===== config.mk =====
export PLATFORM = asap7
export DESIGN_NAME = onehot_encoder
export DESIGN_NICKNAME = d
export VERILOG_FILES = /design/src/rtl/onehot_encoder.sv
export SDC_FILE = /design/constraint.sdc
export NUM_CORES = 1
export LEC_CHECK = 0
export BUFFER_PORTS_ARGS = -buffer_cell BUFx2_ASAP7_75t_R
export CAP_MARGIN = 15
export CORE_AREA = 2.5 2.5 7.1 7.3
export CORNER = BC
export CTS_BUF_LIST = BUFx4_ASAP7_75t_R BUFx8_ASAP7_75t_R
export DETAILED_ROUTE_END_ITERATION = 16
export DIE_AREA = 0 0 9.6 9.8
export PLACE_DENSITY_LB_ADDON = 0.2
export SETUP_SLACK_MARGIN = 20.0
export SYNTH_ARGS = -nofsm -noshare
export SYNTH_HDL_FRONTEND = slang
export SYNTH_SLANG_ARGS = --single-unit

===== constraint.sdc =====
# times in ps, capacitances in fF
create_clock -name clk -period 239 [get_ports clk]
set_clock_uncertainty 20 [all_clocks]
set_input_delay 35.85 -clock clk [delete_from_list [all_inputs] [get_ports clk]]
set_output_delay 35.85 -clock clk [all_outputs]
set_load 0.5 [all_outputs]

===== src/rtl/onehot_encoder.sv =====
// Registered one-hot to binary encoder with valid/ready handshake and a
// saturating count of malformed input words.
module onehot_encoder #(
   parameter int unsigned N          = 4,
   parameter int unsigned W          = $clog2(N),
   parameter bit          ACTIVE_LOW = 1'b0,
   parameter bit          PRIORITY   = 1'b0,
   parameter int unsigned CNT_W      = 8
) (
   input  logic             clk,
   input  logic             rst_n,
   input  logic [N-1:0]     in_word,
   input  logic             in_valid,
   output logic             in_ready,
   output logic [W-1:0]     out_code,
   output logic             out_err,
   output logic             out_valid,
   input  logic             out_ready,
   input  logic             err_clr,
   output logic [CNT_W-1:0] err_count
);

   typedef enum logic {
      EMPTY = 1'b0,
      FULL  = 1'b1
   } state_e;

   state_e           state_q, state_d;
   logic [W-1:0]     code_q, code_d;
   logic             err_q, err_d;
   logic [CNT_W-1:0] cnt_q, cnt_d;

   logic [N-1:0]     norm_w;
   logic             hit;
   logic             multi;
   logic [W-1:0]     idx;
   logic [W-1:0]     dec_code;
   logic             dec_err;
   logic             accept;

   // Decode: idx ends on the highest set lane; multi flags a second set lane.
   always_comb begin
      norm_w = ACTIVE_LOW ? ~in_word : in_word;
      hit    = 1'b0;
      multi  = 1'b0;
      idx    = '0;
      for (int unsigned i = 0; i < N; i++) begin
         if (norm_w[i]) begin
            multi = multi | hit;
            hit   = 1'b1;
            idx   = W'(i);
         end
      end
      if (PRIORITY) begin
         dec_err = ~hit;
      end else begin
         dec_err = ~hit | multi;
      end
      dec_code = dec_err ? '0 : idx;
   end

   // Ready passes out_ready through while full; held low during reset.
   assign in_ready = rst_n & ((state_q == EMPTY) | out_ready);
   assign accept   = in_valid & in_ready;

   always_comb begin
      state_d = state_q;
      code_d  = code_q;
      err_d   = err_q;
      cnt_d   = cnt_q;

      case (state_q)
         EMPTY: begin
            if (accept) state_d = FULL;
         end
         FULL: begin
            if (out_ready && !in_valid) state_d = EMPTY;
         end
         default: state_d = EMPTY;
      endcase

      if (accept) begin
         code_d = dec_code;
         err_d  = dec_err;
      end

      // Clear wins over a coincident increment; counter saturates.
      if (err_clr) begin
         cnt_d = '0;
      end else if (accept && dec_err && (cnt_q != {CNT_W{1'b1}})) begin
         cnt_d = cnt_q + CNT_W'(1);
      end
   end

   always_ff @(posedge clk or negedge rst_n) begin
      if (!rst_n) begin
         state_q <= EMPTY;
         code_q  <= '0;
         err_q   <= 1'b0;
         cnt_q   <= '0;
      end else begin
         state_q <= state_d;
         code_q  <= code_d;
         err_q   <= err_d;
         cnt_q   <= cnt_d;
      end
   end

   assign out_valid = (state_q == FULL);
   assign out_code  = code_q;
   assign out_err   = err_q;
   assign err_count = cnt_q;

endmodule


===== asap7_excerpts/config.mk =====
# Excerpt of asap7/config.mk
# The design's config.mk overrides what is set with ?=.
export DONT_USE_CELLS          = *x1p*_ASAP7* *xp*_ASAP7*
export DONT_USE_CELLS          += SDF* ICG*
export MIN_ROUTING_LAYER       ?= M2
export MIN_CLK_ROUTING_LAYER   ?= M4
export MAX_ROUTING_LAYER       ?= M7

===== asap7_excerpts/tech.lef =====
# Excerpt of asap7/lef/asap7_tech_1x_201209.lef
LAYER M2
  TYPE ROUTING ;
  DIRECTION HORIZONTAL ;
  WIDTH 0.018 ;
  PITCH 0.045 0.036 ;
END M2
LAYER M3
  TYPE ROUTING ;
  DIRECTION VERTICAL ;
  PITCH 0.036 ;
  WIDTH 0.018 ;
END M3
LAYER M4
  TYPE ROUTING ;
  DIRECTION HORIZONTAL ;
  PITCH 0.048 ;
  WIDTH 0.024 ;
END M4
LAYER M5
  TYPE ROUTING ;
  DIRECTION VERTICAL ;
  PITCH 0.048 ;
  WIDTH 0.024 ;
END M5
LAYER M6
  TYPE ROUTING ;
  DIRECTION HORIZONTAL ;
  PITCH 0.064 ;
  WIDTH 0.032 ;
END M6
LAYER M7
  TYPE ROUTING ;
  DIRECTION VERTICAL ;
  PITCH 0.064 ;
  WIDTH 0.032 ;
  TYPE ROUTING ;
  DIRECTION VERTICAL ;
END M7
# Excerpt of asap7/lef/asap7sc7p5t_28_R_1x_220121a.lef
SITE asap7sc7p5t
  CLASS CORE ;
  SIZE 0.054 BY 0.270 ;
END asap7sc7p5t

===== asap7_excerpts/setRC.tcl =====
# Excerpt of asap7/setRC.tcl
# kohm/um and fF/um, for estimates until the routed wires are extracted.
set_layer_rc -layer M2 -resistance 4.62311E-02 -capacitance 1.84542E-01
set_layer_rc -layer M3 -resistance 3.63251E-02 -capacitance 1.53955E-01
set_layer_rc -layer M4 -resistance 2.03083E-02 -capacitance 1.89434E-01
set_layer_rc -layer M5 -resistance 1.93005E-02 -capacitance 1.71593E-01
set_layer_rc -layer M6 -resistance 1.18619E-02 -capacitance 1.76146E-01
set_layer_rc -layer M7 -resistance 1.25311E-02 -capacitance 1.47030E-01
set_wire_rc -signal -resistance 3.23151E-02 -capacitance 1.73323E-01
set_wire_rc -clock -resistance 5.13971E-02 -capacitance 1.44549E-01

===== asap7_excerpts/cells.lib =====
/* Parts of the Liberty data used for synthesis and timing (excerpt, values as in the source). It
   holds, for a selection of cell families, the type with the most instances after synthesis of run
   1. It also covers part of the worst setup path after layout of run 1. Some of that path's arcs
   have their delay table, with only the index points near the path's slews and loads. All files
   have the units and conditions of the first. Everything else is left out. */
/* asap7/lib/NLDM/asap7sc7p5t_AO_RVT_FF_nldm_211120.lib.gz */
library (asap7sc7p5t_AO_RVT_FF_nldm_211120) {
  delay_model : table_lookup;
  capacitive_load_unit (1,ff);
  leakage_power_unit : "1pW";
  time_unit : "1ps";
  voltage_unit : "1V";
  nom_temperature : 0;
  nom_voltage : 0.77;
  operating_conditions (PVT_0P77V_0C) {
    process : 1;
    temperature : 0;
    voltage : 0.77;
  }
  cell (AO21x1_ASAP7_75t_R) {
    area : 0.08748;
    leakage_power () {
      value : 82.0151;
    }
    pin (Y) {
      direction : output;
      function : "(A1 * A2) + (B)";
    }
    pin (A1) {
      direction : input;
      capacitance : 0.620008;
    }
    pin (A2) {
      direction : input;
      capacitance : 0.634173;
    }
    pin (B) {
      direction : input;
      capacitance : 0.634463;
    }
  }
}
/* asap7/lib/NLDM/asap7sc7p5t_INVBUF_RVT_FF_nldm_220122.lib.gz */
library (asap7sc7p5t_INVBUF_RVT_FF_nldm_211120) {
  cell (INVx1_ASAP7_75t_R) {
    area : 0.04374;
    leakage_power () {
      value : 32.6162;
    }
    pin (Y) {
      direction : output;
      function : "!A";
    }
    pin (A) {
      direction : input;
      capacitance : 0.683716;
    }
  }
}
/* asap7/lib/NLDM/asap7sc7p5t_SIMPLE_RVT_FF_nldm_211120.lib.gz */
library (asap7sc7p5t_SIMPLE_RVT_FF_nldm_250407) {
  lu_table_template (delay_template_7x7) {
    variable_1 : input_net_transition;
    variable_2 : total_output_net_capacitance;
  }
  cell (AND3x2_ASAP7_75t_R) {
    area : 0.10206;
    pin (Y) {
      direction : output;
      function : "(A * B * C)";
      timing () {
        related_pin : "B";
        timing_sense : positive_unate;
        timing_type : combinational;
        cell_rise (delay_template_7x7) {
          index_1 ("5, 10, 20");
          index_2 ("1.44, 2.88");
          values ( \
            "20.4906, 23.4198", \
            "21.4611, 24.3906", \
            "23.4622, 26.3911" \
          );
        }
      }
    }
    pin (A) {
      direction : input;
      capacitance : 0.654126;
    }
    pin (B) {
      direction : input;
      capacitance : 0.612335;
    }
    pin (C) {
      direction : input;
      capacitance : 0.645518;
    }
  }
  cell (NOR2x1_ASAP7_75t_R) {
    area : 0.08748;
    pin (Y) {
      direction : output;
      function : "(!A * !B)";
      timing () {
        related_pin : "B";
        timing_sense : negative_unate;
        timing_type : combinational;
        cell_rise (delay_template_7x7) {
          index_1 ("20, 40");
          index_2 ("1.44, 2.88, 5.76");
          values ( \
            "11.9025, 16.3684, 23.8618", \
            "15.1058, 20.9371, 30.0901" \
          );
        }
      }
    }
    pin (A) {
      direction : input;
      capacitance : 1.08944;
    }
    pin (B) {
      direction : input;
      capacitance : 1.10419;
    }
  }
  cell (OR3x1_ASAP7_75t_R) {
    area : 0.08748;
    pin (Y) {
      direction : output;
      function : "(A) + (B) + (C)";
      timing () {
        related_pin : "C";
        timing_sense : positive_unate;
        timing_type : combinational;
        cell_fall (delay_template_7x7) {
          index_1 ("10, 20, 40");
          index_2 ("1.44, 2.88, 5.76");
          values ( \
            "23.1986, 27.4568, 34.8433", \
            "24.8895, 29.1497, 36.5426", \
            "27.5249, 31.9081, 39.4055" \
          );
        }
      }
    }
    pin (A) {
      direction : input;
      capacitance : 0.653695;
    }
    pin (B) {
      direction : input;
      capacitance : 0.613187;
    }
    pin (C) {
      direction : input;
      capacitance : 0.646268;
    }
  }
  cell (OR4x1_ASAP7_75t_R) {
    area : 0.10206;
    cell_leakage_power : 68.2901;
    leakage_power () {
      value : 68.2901;
    }
    pin (Y) {
      direction : output;
      function : "(A) + (B) + (C) + (D)";
      timing () {
        related_pin : "C";
        timing_sense : positive_unate;
        timing_type : combinational;
        cell_rise (delay_template_7x7) {
          index_1 ("20, 40");
          index_2 ("1.44, 2.88");
          values ( \
            "17.0185, 20.979", \
            "20.0862, 24.0636" \
          );
        }
      }
    }
    pin (A) {
      direction : input;
      capacitance : 0.65693;
    }
    pin (B) {
      direction : input;
      capacitance : 0.613645;
    }
    pin (C) {
      direction : input;
      capacitance : 0.612334;
    }
    pin (D) {
      direction : input;
      capacitance : 0.630443;
    }
  }
  cell (OR5x1_ASAP7_75t_R) {
    area : 0.11664;
    pin (Y) {
      direction : output;
      function : "(A) + (B) + (C) + (D) + (E)";
      timing () {
        related_pin : "A";
        timing_sense : positive_unate;
        timing_type : combinational;
        cell_fall (delay_template_7x7) {
          index_1 ("20, 40");
          index_2 ("2.88, 5.76");
          values ( \
            "36.6507, 45.1517", \
            "41.723, 50.2192" \
          );
        }
      }
    }
    pin (A) {
      direction : input;
      capacitance : 0.56734;
    }
    pin (B) {
      direction : input;
      capacitance : 0.522478;
    }
    pin (C) {
      direction : input;
      capacitance : 0.520474;
    }
    pin (D) {
      direction : input;
      capacitance : 0.52088;
    }
    pin (E) {
      direction : input;
      capacitance : 0.561649;
    }
  }
}
/* asap7/lib/NLDM/asap7sc7p5t_SEQ_RVT_FF_nldm_220123.lib */
library (asap7sc7p5t_SEQ_RVT_FF_nldm_220123) {
  lu_table_template (delay_template_7x7) {
    variable_1 : input_net_transition;
    variable_2 : total_output_net_capacitance;
  }
  cell (DFFASRHQNx1_ASAP7_75t_R) {
    area : 0.37908;
    leakage_power () {
      value : 190.671;
    }
    pin (QN) {
      direction : output;
      function : "IQN";
      timing () {
        related_pin : "CLK";
        timing_sense : non_unate;
        timing_type : rising_edge;
        cell_fall (delay_template_7x7) {
          index_1 ("10, 20, 40");
          index_2 ("2.88, 5.76, 11.52");
          values ( \
            "48.2945, 57.9249, 73.4601", \
            "51.0991, 60.73, 76.2625", \
            "55.2367, 64.8754, 80.4174" \
          );
        }
      }
    }
    pin (CLK) {
      direction : input;
      capacitance : 0.503152;
    }
    pin (D) {
      direction : input;
      capacitance : 0.623429;
    }
    pin (RESETN) {
      direction : input;
      capacitance : 0.802909;
    }
    pin (SETN) {
      direction : input;
      capacitance : 1.16446;
    }
    ff (IQN,IQNN) {
      clear : "!SETN";
      clocked_on : "CLK";
      next_state : "!D";
      preset : "!RESETN";
    }
  }
}

### Use of the excerpt's cells after synthesis of run 1

Instances and area
* INVx1: count 20, area 0.875 µm²
* DFFASRHQNx1: count 12, area 4.549 µm²
* OR4x1: count 7, area 0.714 µm²
* AO21x1: count 6, area 0.525 µm²
* NOR2x1: count 5, area 0.437 µm²
* OR3x1: count 5, area 0.437 µm²
* OR5x1: count 1, area 0.117 µm²
* AND3x2: count 1, area 0.102 µm²
* other types (15): count 26, area 3.164 µm²
* total: count 83, area 10.920 µm²

### Worst setup path after layout of run 1, arc by arc

Extracted parasitics: loads include the wires, and delays are computed at the effective capacitance, not at the whole load.

* kind: reg-to-reg
* launch clock arrival: 35.4 ps

Arc by arc
* DFFASRHQNx1: timing arc CLK to QN, edges rise to fall, input wire delay 0.0 ps, input transition 11.5 ps, load 3.95 fF, arc delay 52.1 ps, output arrival 87.5 ps
* OR5x1: timing arc A to Y, edges fall to fall, input wire delay 0.2 ps, input transition 33.4 ps, load 3.17 fF, arc delay 40.7 ps, output arrival 128.5 ps
* OR3x1: timing arc C to Y, edges fall to fall, input wire delay 0.5 ps, input transition 24.9 ps, load 3.02 fF, arc delay 30.1 ps, output arrival 159.0 ps
* NOR2x1: timing arc B to Y, edges fall to rise, input wire delay 0.3 ps, input transition 20.7 ps, load 2.86 fF, arc delay 16.4 ps, output arrival 175.6 ps
* OR4x1: timing arc C to Y, edges rise to rise, input wire delay 0.3 ps, input transition 23.5 ps, load 1.89 fF, arc delay 18.7 ps, output arrival 194.6 ps
* AND3x2: timing arc B to Y, edges rise to rise, input wire delay 0.1 ps, input transition 14.6 ps, load 0.76 fF, arc delay 21.0 ps, output arrival 215.8 ps

* arrival time: 215.8 ps
* required time: 242.2 ps
* path slack: 26.5 ps

==> results of run 1 <==
[cells in the mapped netlist, types with 2 or more instances]
library cell,count
OAI21x1,2
AND3x1,5
DFFASRHQNx1,12
INVx1,20
OR4x1,7
OR3x1,5
AO31x2,3
AO21x1,6
OA21x2,3
NOR2x1,5
AND4x1,3
[where the power goes]
group | internal (mW) | switching (mW) | total (mW)
logic | 0.0177 | 0.0197 | 0.0374
registers | 0.0523 | 0.00210 | 0.0544
clock network | 0.0300 | 0.0228 | 0.0528
[per-stage QoR]
stage	total power [mW]	util (%)	worst slack, ps
floorplan	0.07675	-	30.78
global placement	0.09164	68.14	28.59
detailed placement	0.09203	68.14	25.36
CTS	0.1457	70.66	26.89
global route	0.1496	70.66	21.26
finish	0.1446	70.66	26.45
[per-layer routing]
metal  share of wire (%)  wire length, um  track usage (%)
M4                    11               27            1.635
M7                     0                0                0
M5                   5.0               12            1.410
M6                     0                0                0
M3                    49              117            6.049
M2                    35               83            6.486
[worst max-delay path by stage]
stage                                        start                       end  depth (start not counted)
after floorplan           err_count[0]$_DFFE_PN0P_  err_count[3]$_DFFE_PN0P_                          5
after global placement                  in_word[3]  err_count[4]$_DFFE_PN0P_                          6
after detailed placement                in_word[3]  err_count[4]$_DFFE_PN0P_                          6
after CTS                 err_count[3]$_DFFE_PN0P_  err_count[3]$_DFFE_PN0P_                          5
after global routing      err_count[3]$_DFFE_PN0P_  err_count[3]$_DFFE_PN0P_                          5
final                     err_count[3]$_DFFE_PN0P_  err_count[3]$_DFFE_PN0P_                          5
[registers in the layout (all words and copies together) (netlist names)]
name / flops
err_count: 8
out_code: 2
out_err: 1
out_valid: 1
[worst reg2reg max path, stage delays in order (launching register included)]
cell         delay [ps]
DFFASRHQNx1          52
OR5x1                41
OR3x1                31
NOR2x1               17
OR4x1                19
AND3x2               21
[final cells by class]
type,count,share of cell area [%]
Clock buffer,3,2.081
Inverter,20,5.946
Multi-Input combinational cell,49,36.47
Sequential cell,12,30.92
Tap cell,34,6.739
Tie cell,12,3.568
Timing Repair Buffer,28,14.27
[cell families after synthesis]
logic type / share of synthesized area (%)
compound gates: 19.23
xor+xnor: 1.602
buf+inv: 8.812
flops: 41.66
other cells: 0.4005
simple gates: 28.30
[what timing repair did]
item	CTS	global route
hold buffers	3	0
endpoints found under the hold margin	14	0
endpoints found under the setup margin	0	0
==> flow_summary_export.csv, run 1 <==
group,metric,value,unit
place,dpl.cell_count,152,
sta,relSlewSlack,86.08,%
global_routing,overflow,0,
place,placed_cell_area,14.19,um^2
place,portBuffers,21,
die,die_width,9.600,um
place,dp_hpwl,200,um
critical_path,cp.required,242,ps
drt,wl_per_cell,1.519,um
clock_network,clock_latency,35,ps
synthesis,yosys_warnings,1,
die,fp.dieH,9.800,um
sta,fin_crit_sh,88.93,%
critical_path,rrSetupSlack,26,ps
synthesis,yosysTopAreaCell,"DFFASRHQNx1",
drt,vias,901,
critical_path,worstPathArrival,216,ps
sta,fmax,4.705,GHz
critical_path,cpPeakStageDelay,52,ps
synthesis,synth_ff_type,"DFFASRHQNx1",
clock_network,cts_tree,"built",
drt,via_per_inst,5.703,
global_routing,grt_pass1_wl,392,um
synthesis,netlist_area,10.92,um^2
sta,tns,0,ps
critical_path,path_delay_family,"simple AND/OR/NAND/NOR gates",
critical_path,timing.rr.start,"err_count[3]$_DFFE_PN0P_",
clock_network,cts_resized,0,
cells_and_area,antenna_cells,0,
cells_and_area,num-fill-cells,129,
cells_and_area,layout-drive-gt1-share,33.87,%
critical_path,critical_path_peak_fanout,4,
cells_and_area,multi_input_area,5.365,um^2
die,fp-row-count,17,
global_routing,grt_max_degree,15,
sta,slew_violations,0,
cells_and_area,layout.cells.non_filler,158,
power_and_ir_drop,p_per_area,9831,mW/mm^2
drt,first_iter_violations,35,
clock_network,root_buffer,"BUFx4",
clock_network,numCtsBuffers,3,
synthesis,avgSynthCellArea,0.1316,um^2
critical_path,path_class,"reg2reg",
sta,rsz0062_at_grt,"no",
flow_run,drv_cap,0,
synthesis,ys_seq_area_share,41.66,%
sta,layout_min_cycle_time,212.5,ps
drt,drc,0,
power_and_ir_drop,p_leak,7.121,nW
clock_network,cts_max_level,1,
hold_path,hold_path_class,"in2reg",
critical_path,crit_path_top_delay_cell,"DFFASRHQNx1",
global_routing,groute.usage.overall,3.186,%
status,status,"finished, final reports clean",
clock_network,path_clk_slew,12,ps
cells_and_area,finalNetCount,135,
die,io_pins,22,
hold_path,hold_path_depth,3,
drt,drt_wl_total,240,um
critical_path,worst-r2r-cell-count,5,
sta,max_slew.worst_pin.slew,44.53,ps
cells_and_area,area_growth,34.72,%
synthesis,synth_cell_types,23,
critical_path,worstPathCellList,"OR5x1 > OR3x1 > NOR2x1 > OR4x1 > AND3x2",
die,core_area,20.82,um^2
synthesis,synthCells,83,
sta,hold_violations,0,
place,routabilityCongestion,0.5186,
drt,ant_nets,0,
power_and_ir_drop,peakVddDrop,3.899,mV
hold_path,worst_hold_startpoint,"out_ready",
cells_and_area,final_area,14.71,um^2
clock_network,clock-sinks,12,
sta,setup_viol,0,
cells_and_area,final_cell_mix,"BUFx2 (24), INVx1 (20), DFFASRHQNx1 (12), TIEHIx1 (12), OR4x1 (7)",
critical_path,cp_num_buf_inv,0,
global_routing,grt_pass1_vias,834,
critical_path,cp-start-kind,"flip-flop",
sta,fin_hold_ws,1.263,ps
cells_and_area,layout_commonest_cell,"BUFx2",
synthesis,ys_top_cells_by_area,"DFFASRHQNx1 (42%), INVx1 (8.0%), OR4x1 (6.5%), AO31x2 (6.4%), AO21x1 (4.8%)",
die,dieArea,94.08,um^2
clock_network,postCtsSetupRepairBufs,0,
hold_path,holdPathEnd,"out_valid$_DFF_PN0_",
synthesis,synthArstFlopShare,100.0,%
synthesis,netlist.area_leader.share,41.66,%
cells_and_area,regArea,4.549,um^2
critical_path,cp-end-kind,"flip-flop",
die,initial_core_util,52.45,%
synthesis,ys_ff_latch,12,
critical_path,reg2reg_to,"err_count[3]$_DFFE_PN0P_",
drt,dr.pass1.iters,4,
clock_network,clockBufferDepth,2,
Power figures use the tool's default switching activity.
==> run 2, diff against run 1 <==
--- a/config.mk
+++ b/config.mk
@@ -5,13 +5,14 @@
 export SDC_FILE = /design/constraint.sdc
 export NUM_CORES = 1
 export LEC_CHECK = 0
+export ABC_AREA = 0
 export BUFFER_PORTS_ARGS = -buffer_cell BUFx2_ASAP7_75t_R
 export CAP_MARGIN = 15
-export CORE_AREA = 2.5 2.5 7.1 7.3
+export CORE_AREA = 2.5 2.5 7.2 7.4
 export CORNER = BC
-export CTS_BUF_LIST = BUFx4_ASAP7_75t_R BUFx8_ASAP7_75t_R
+export CTS_BUF_LIST = BUFx16f_ASAP7_75t_R
 export DETAILED_ROUTE_END_ITERATION = 16
-export DIE_AREA = 0 0 9.6 9.8
+export DIE_AREA = 0 0 9.7 9.9
 export PLACE_DENSITY_LB_ADDON = 0.2
 export SETUP_SLACK_MARGIN = 20.0
 export SYNTH_ARGS = -nofsm -noshare
==> flow_summary_export.csv, run 2 (synthesis gave the netlist of run 1 again) <==
group,metric,value,unit
hold_path,hold_path_class,"in2reg",
clock_network,numCtsBuffers,3,
clock_network,root_buffer,"BUFx16f",
global_routing,overflow,0,
global_routing,grt_pass1_wl,410,um
place,portBuffers,21,
drt,dr.pass1.iters,4,
cells_and_area,regArea,4.549,um^2
critical_path,rrSetupSlack,27,ps
cells_and_area,final_cell_mix,"BUFx2 (21), INVx1 (20), DFFASRHQNx1 (12), TIEHIx1 (12), OR4x1 (7)",
die,dieArea,96.03,um^2
hold_path,holdPathEnd,"err_count[7]$_DFFE_PN0P_",
hold_path,hold_path_depth,2,
drt,first_iter_violations,17,
critical_path,critical_path_peak_fanout,4,
clock_network,path_clk_slew,6,ps
critical_path,cp.required,233,ps
die,fp-row-count,17,
drt,ant_nets,0,
clock_network,clock_latency,27,ps
global_routing,grt_pass1_vias,876,
cells_and_area,finalNetCount,132,
status,status,"finished, final reports clean",
drt,wl_per_cell,1.684,um
cells_and_area,antenna_cells,0,
cells_and_area,layout-drive-gt1-share,32.23,%
drt,drt_wl_total,261,um
cells_and_area,num-fill-cells,115,
cells_and_area,area_growth,38.72,%
critical_path,worst-r2r-cell-count,5,
sta,setup_viol,0,
die,fp.dieH,9.900,um
drt,vias,875,
sta,layout_min_cycle_time,212.0,ps
clock_network,clockBufferDepth,2,
sta,fin_crit_sh,88.71,%
clock_network,cts_max_level,1,
sta,tns,0,ps
critical_path,reg2reg_to,"err_count[3]$_DFFE_PN0P_",
die,io_pins,22,
critical_path,worstPathArrival,206,ps
power_and_ir_drop,p_leak,7.740,nW
clock_network,clock-sinks,12,
clock_network,cts_tree,"built",
place,dp_hpwl,213.6,um
die,die_width,9.700,um
drt,via_per_inst,5.645,
cells_and_area,layout_commonest_cell,"BUFx2",
cells_and_area,largest_reg_flops,8,
critical_path,cp-end-kind,"flip-flop",
place,routabilityCongestion,0.4850,
drt,drc,0,
critical_path,timing.rr.start,"err_count[3]$_DFFE_PN0P_",
cells_and_area,multi_input_area,5.365,um^2
die,initial_core_util,51.23,%
sta,rsz0062_at_grt,"no",
power_and_ir_drop,peakVddDrop,6.315,mV
critical_path,path_class,"reg2reg",
critical_path,crit_path_start,"err_count[3]$_DFFE_PN0P_",
critical_path,cp-start-kind,"flip-flop",
sta,relSlewSlack,85.35,%
sta,max_slew.worst_pin.slew,46.88,ps
flow_run,drv_cap,0,
sta,fin_hold_ws,1.588,ps
clock_network,hold_buffers,0,
global_routing,groute.usage.overall,3.394,%
hold_path,worst_hold_startpoint,"err_clr",
power_and_ir_drop,p_per_area,15860,mW/mm^2
clock_network,postCtsSetupRepairBufs,0,
global_routing,grt_max_degree,15,
clock_network,cts_resized,0,
sta,slew_violations,0,
die,core_area,21.32,um^2
sta,fmax,4.717,GHz
sta,hold_violations,0,
run 2: changes by cell type in the layout (fill, tap and decap cells not counted), sizes merged:
cell,before,now
BUF,31,28
run 2: worst max-delay path by stage:
stage                                    end  slack, ps  cells past startpoint
global placement    err_count[4]$_DFFE_PN0P_         28                      6
floorplan           err_count[3]$_DFFE_PN0P_         31                      5
global route        err_count[4]$_DFFE_PN0P_         23                      5
detailed placement  err_count[4]$_DFFE_PN0P_         25                      6
CTS                 err_count[3]$_DFFE_PN0P_         28                      5
finish              err_count[3]$_DFFE_PN0P_         27                      5
run 2: cell type report:
type	instances	area share, %
clock buffers	3	6.352
multi-input cells	49	35.42
inverters	20	5.775
well taps	34	6.545
flip-flops and latches	12	30.03
tie cells	12	3.465
repair buffers	25	12.42
run 2: metrics by stage:
stage	instances	worst slack, ps	power (mW)	area, um^2	utilization [%]
after floorplan	94	30.78	0.07675	11.40	-
final	155	26.99	0.2402	15.15	71.07
after global routing	155	23.29	0.2466	15.15	71.07
after global placement	152	27.89	0.09173	14.19	66.55
after detailed placement	152	25.40	0.09229	14.19	66.55
after CTS	155	27.83	0.2404	15.15	71.07
run 2: report_power, final:
| part | total (mW) | switching [mW] | internal, mW |
|---|---|---|---|
| clock network | 0.148 | 0.0344 | 0.114 |
| logic | 0.0369 | 0.0199 | 0.0169 |
| registers | 0.0549 | 0.00209 | 0.0528 |
| total | 0.240 | 0.0564 | 0.184 |
run 2: critical path: stages, from the launching register on:
cell and delay (ps):
DFFASRHQNx1 50, OR5x1 41, OR3x1 31, NOR2x1 17
OR4x1 19, AND3x2 21
run 2: per-layer routing:
metal  vias up  global-route usage [%]  wire length (um)
M7           -                       0                 0
M6           0                       0                 0
M5           0                   1.981                19
M4          17                   2.370                27
M3          45                   7.154               134
M2         465                   5.163                80
M1         348                       -                 -
==> run 3, diff against run 2 <==
--- a/config.mk
+++ b/config.mk
@@ -8,11 +8,11 @@
 export ABC_AREA = 0
 export BUFFER_PORTS_ARGS = -buffer_cell BUFx2_ASAP7_75t_R
 export CAP_MARGIN = 15
-export CORE_AREA = 2.5 2.5 7.2 7.4
+export CORE_AREA = 1 1 5.7 5.9
 export CORNER = BC
 export CTS_BUF_LIST = BUFx16f_ASAP7_75t_R
 export DETAILED_ROUTE_END_ITERATION = 16
-export DIE_AREA = 0 0 9.7 9.9
+export DIE_AREA = 0 0 6.7 6.9
 export PLACE_DENSITY_LB_ADDON = 0.2
 export SETUP_SLACK_MARGIN = 20.0
 export SYNTH_ARGS = -nofsm -noshare
==> flow_summary_export.csv, run 3 (synthesis gave the netlist of run 1 again) <==
group,metric,value,unit
cells_and_area,final_cell_mix,"BUFx2 (21), INVx1 (20), DFFASRHQNx1 (12), TIEHIx1 (12), OR4x1 (7)",
global_routing,grt_pass1_vias,893,
cells_and_area,antenna_cells,0,
drt,via_per_inst,5.677,
drt,ant_nets,0,
die,die_width,6.700,um
die,io_pins,22,
global_routing,grt_max_degree,15,
clock_network,clock-sinks,12,
sta,fin_crit_sh,88.54,%
drt,first_iter_violations,23,
sta,layout_min_cycle_time,211.6,ps
critical_path,cp-end-kind,"flip-flop",
cells_and_area,layout-drive-gt1-share,32.23,%
place,routabilityCongestion,0.4744,
critical_path,worstPathArrival,205,ps
sta,rsz0062_at_grt,"no",
clock_network,path_clk_slew,6,ps
drt,wl_per_cell,1.439,um
global_routing,groute.usage.overall,6.506,%
cells_and_area,layout_commonest_cell,"BUFx2",
sta,hold_violations,0,
clock_network,clock_latency,27,ps
power_and_ir_drop,p_leak,7.740,nW
drt,m2_length,72,um
die,core_area,21.32,um^2
clock_network,clockBufferDepth,2,
place,portBuffers,21,
place,dpl.cell_count,152,
clock_network,cts_tree,"built",
critical_path,crit_path_top_delay_cell,"DFFASRHQNx1",
clock_network,postCtsSetupRepairBufs,0,
place,dp_hpwl,178.5,um
sta,max_slew.worst_pin.slew,44.72,ps
die,fp.dieH,6.900,um
cells_and_area,area_growth,38.72,%
power_and_ir_drop,p_per_area,15850,mW/mm^2
cells_and_area,num-fill-cells,107,
drt,drc,0,
place,placed_cell_area,14.19,um^2
critical_path,critical_path_peak_fanout,4,
cells_and_area,largest_reg_flops,8,
drt,m4_length,23,um
sta,fin_ws,27.39,ps
drt,wl_m3,110,um
cells_and_area,finalNetCount,132,
critical_path,path_class,"reg2reg",
sta,relSlewSlack,86.03,%
critical_path,cp.required,233,ps
cells_and_area,layout.cells.non_filler,155,
hold_path,hold_path_class,"in2reg",
drt,vias,880,
critical_path,cp-start-kind,"flip-flop",
cells_and_area,final_area,15.15,um^2
clock_network,root_buffer,"BUFx16f",
status,status,"finished, final reports clean",
die,initial_core_util,51.23,%
critical_path,cpPeakStageDelay,50,ps
die,dieArea,46.23,um^2
cells_and_area,multi_input_area,5.365,um^2
global_routing,grt_pass1_wl,370,um
power_and_ir_drop,peakVddDrop,6.601,mV
place,post-place-ws,25.33,ps
clock_network,cts_resized,0,
clock_network,cts_max_level,1,
drt,dr.pass1.iters,2,
sta,tns,0,ps
cells_and_area,regArea,4.549,um^2
sta,slew_violations,0,
global_routing,overflow,0,
critical_path,worstPathCellList,"OR5x1 > OR3x1 > NOR2x1 > OR4x1 > AND3x2",
drt,drt_wl_total,223,um
die,fp-row-count,17,
sta,setup_viol,0,
flow_run,drv_cap,0,
sta,fin_hold_ws,1.880,ps
sta,fmax,4.726,GHz
clock_network,hold_buffers,0,
clock_network,numCtsBuffers,3,
run 3: cell counts in the layout (fill, tap and decap cells not counted):
Identical to the previous run, type by type.
run 3: area by class of cell:
class	count	share of cell area, %
Inverter	20	5.775
Tie cell	12	3.465
Tap cell	34	6.545
Multi-Input combinational cell	49	35.42
Timing Repair Buffer	25	12.42
Sequential cell	12	30.03
Clock buffer	3	6.352
run 3: stage by stage:
stage	utilization, %	power (mW)
final	71.07	0.2401
after global routing	71.07	0.2461
after CTS	71.07	0.2411
after detailed placement	66.55	0.09187
after global placement	66.55	0.09119
after floorplan	-	0.07675
run 3: power breakdown:
part / internal (mW) / switching, mW
combinational: 0.0169 / 0.0195
sequential: 0.0528 / 0.00219
clock: 0.114 / 0.0346
total: 0.184 / 0.0563
run 3: path summary, 6_finish.rpt:
check,startpoint,endpoint,slack (ps),cells past startpoint
min in group asynchronous,rst_n,out_err$_DFFE_PN0P_,2,2
max in group asynchronous,rst_n,err_count[4]$_DFFE_PN0P_,187,2
hold reg to reg,err_count[4]$_DFFE_PN0P_,err_count[4]$_DFFE_PN0P_,22,1
setup / recovery,err_count[3]$_DFFE_PN0P_,err_count[3]$_DFFE_PN0P_,27,5
hold / removal,err_clr,err_count[7]$_DFFE_PN0P_,2,2
setup reg to reg,err_count[3]$_DFFE_PN0P_,err_count[3]$_DFFE_PN0P_,27,5
run 3: critical path, delay by kind of cell (launching register included):
kind,cells,cell delay [ps]
flip-flops,1,50
AND/OR/NAND/NOR,5,127
run 3: metal layers:
metal / up-vias / track usage, % / part of all wire [%]
M7: - / 0 / 0
M1: 349 / - / -
M5: 0 / 4.599 / 7.2
M3: 48 / 11.91 / 49
M4: 18 / 3.211 / 10
M6: 0 / 0 / 0
M2: 465 / 12.61 / 32
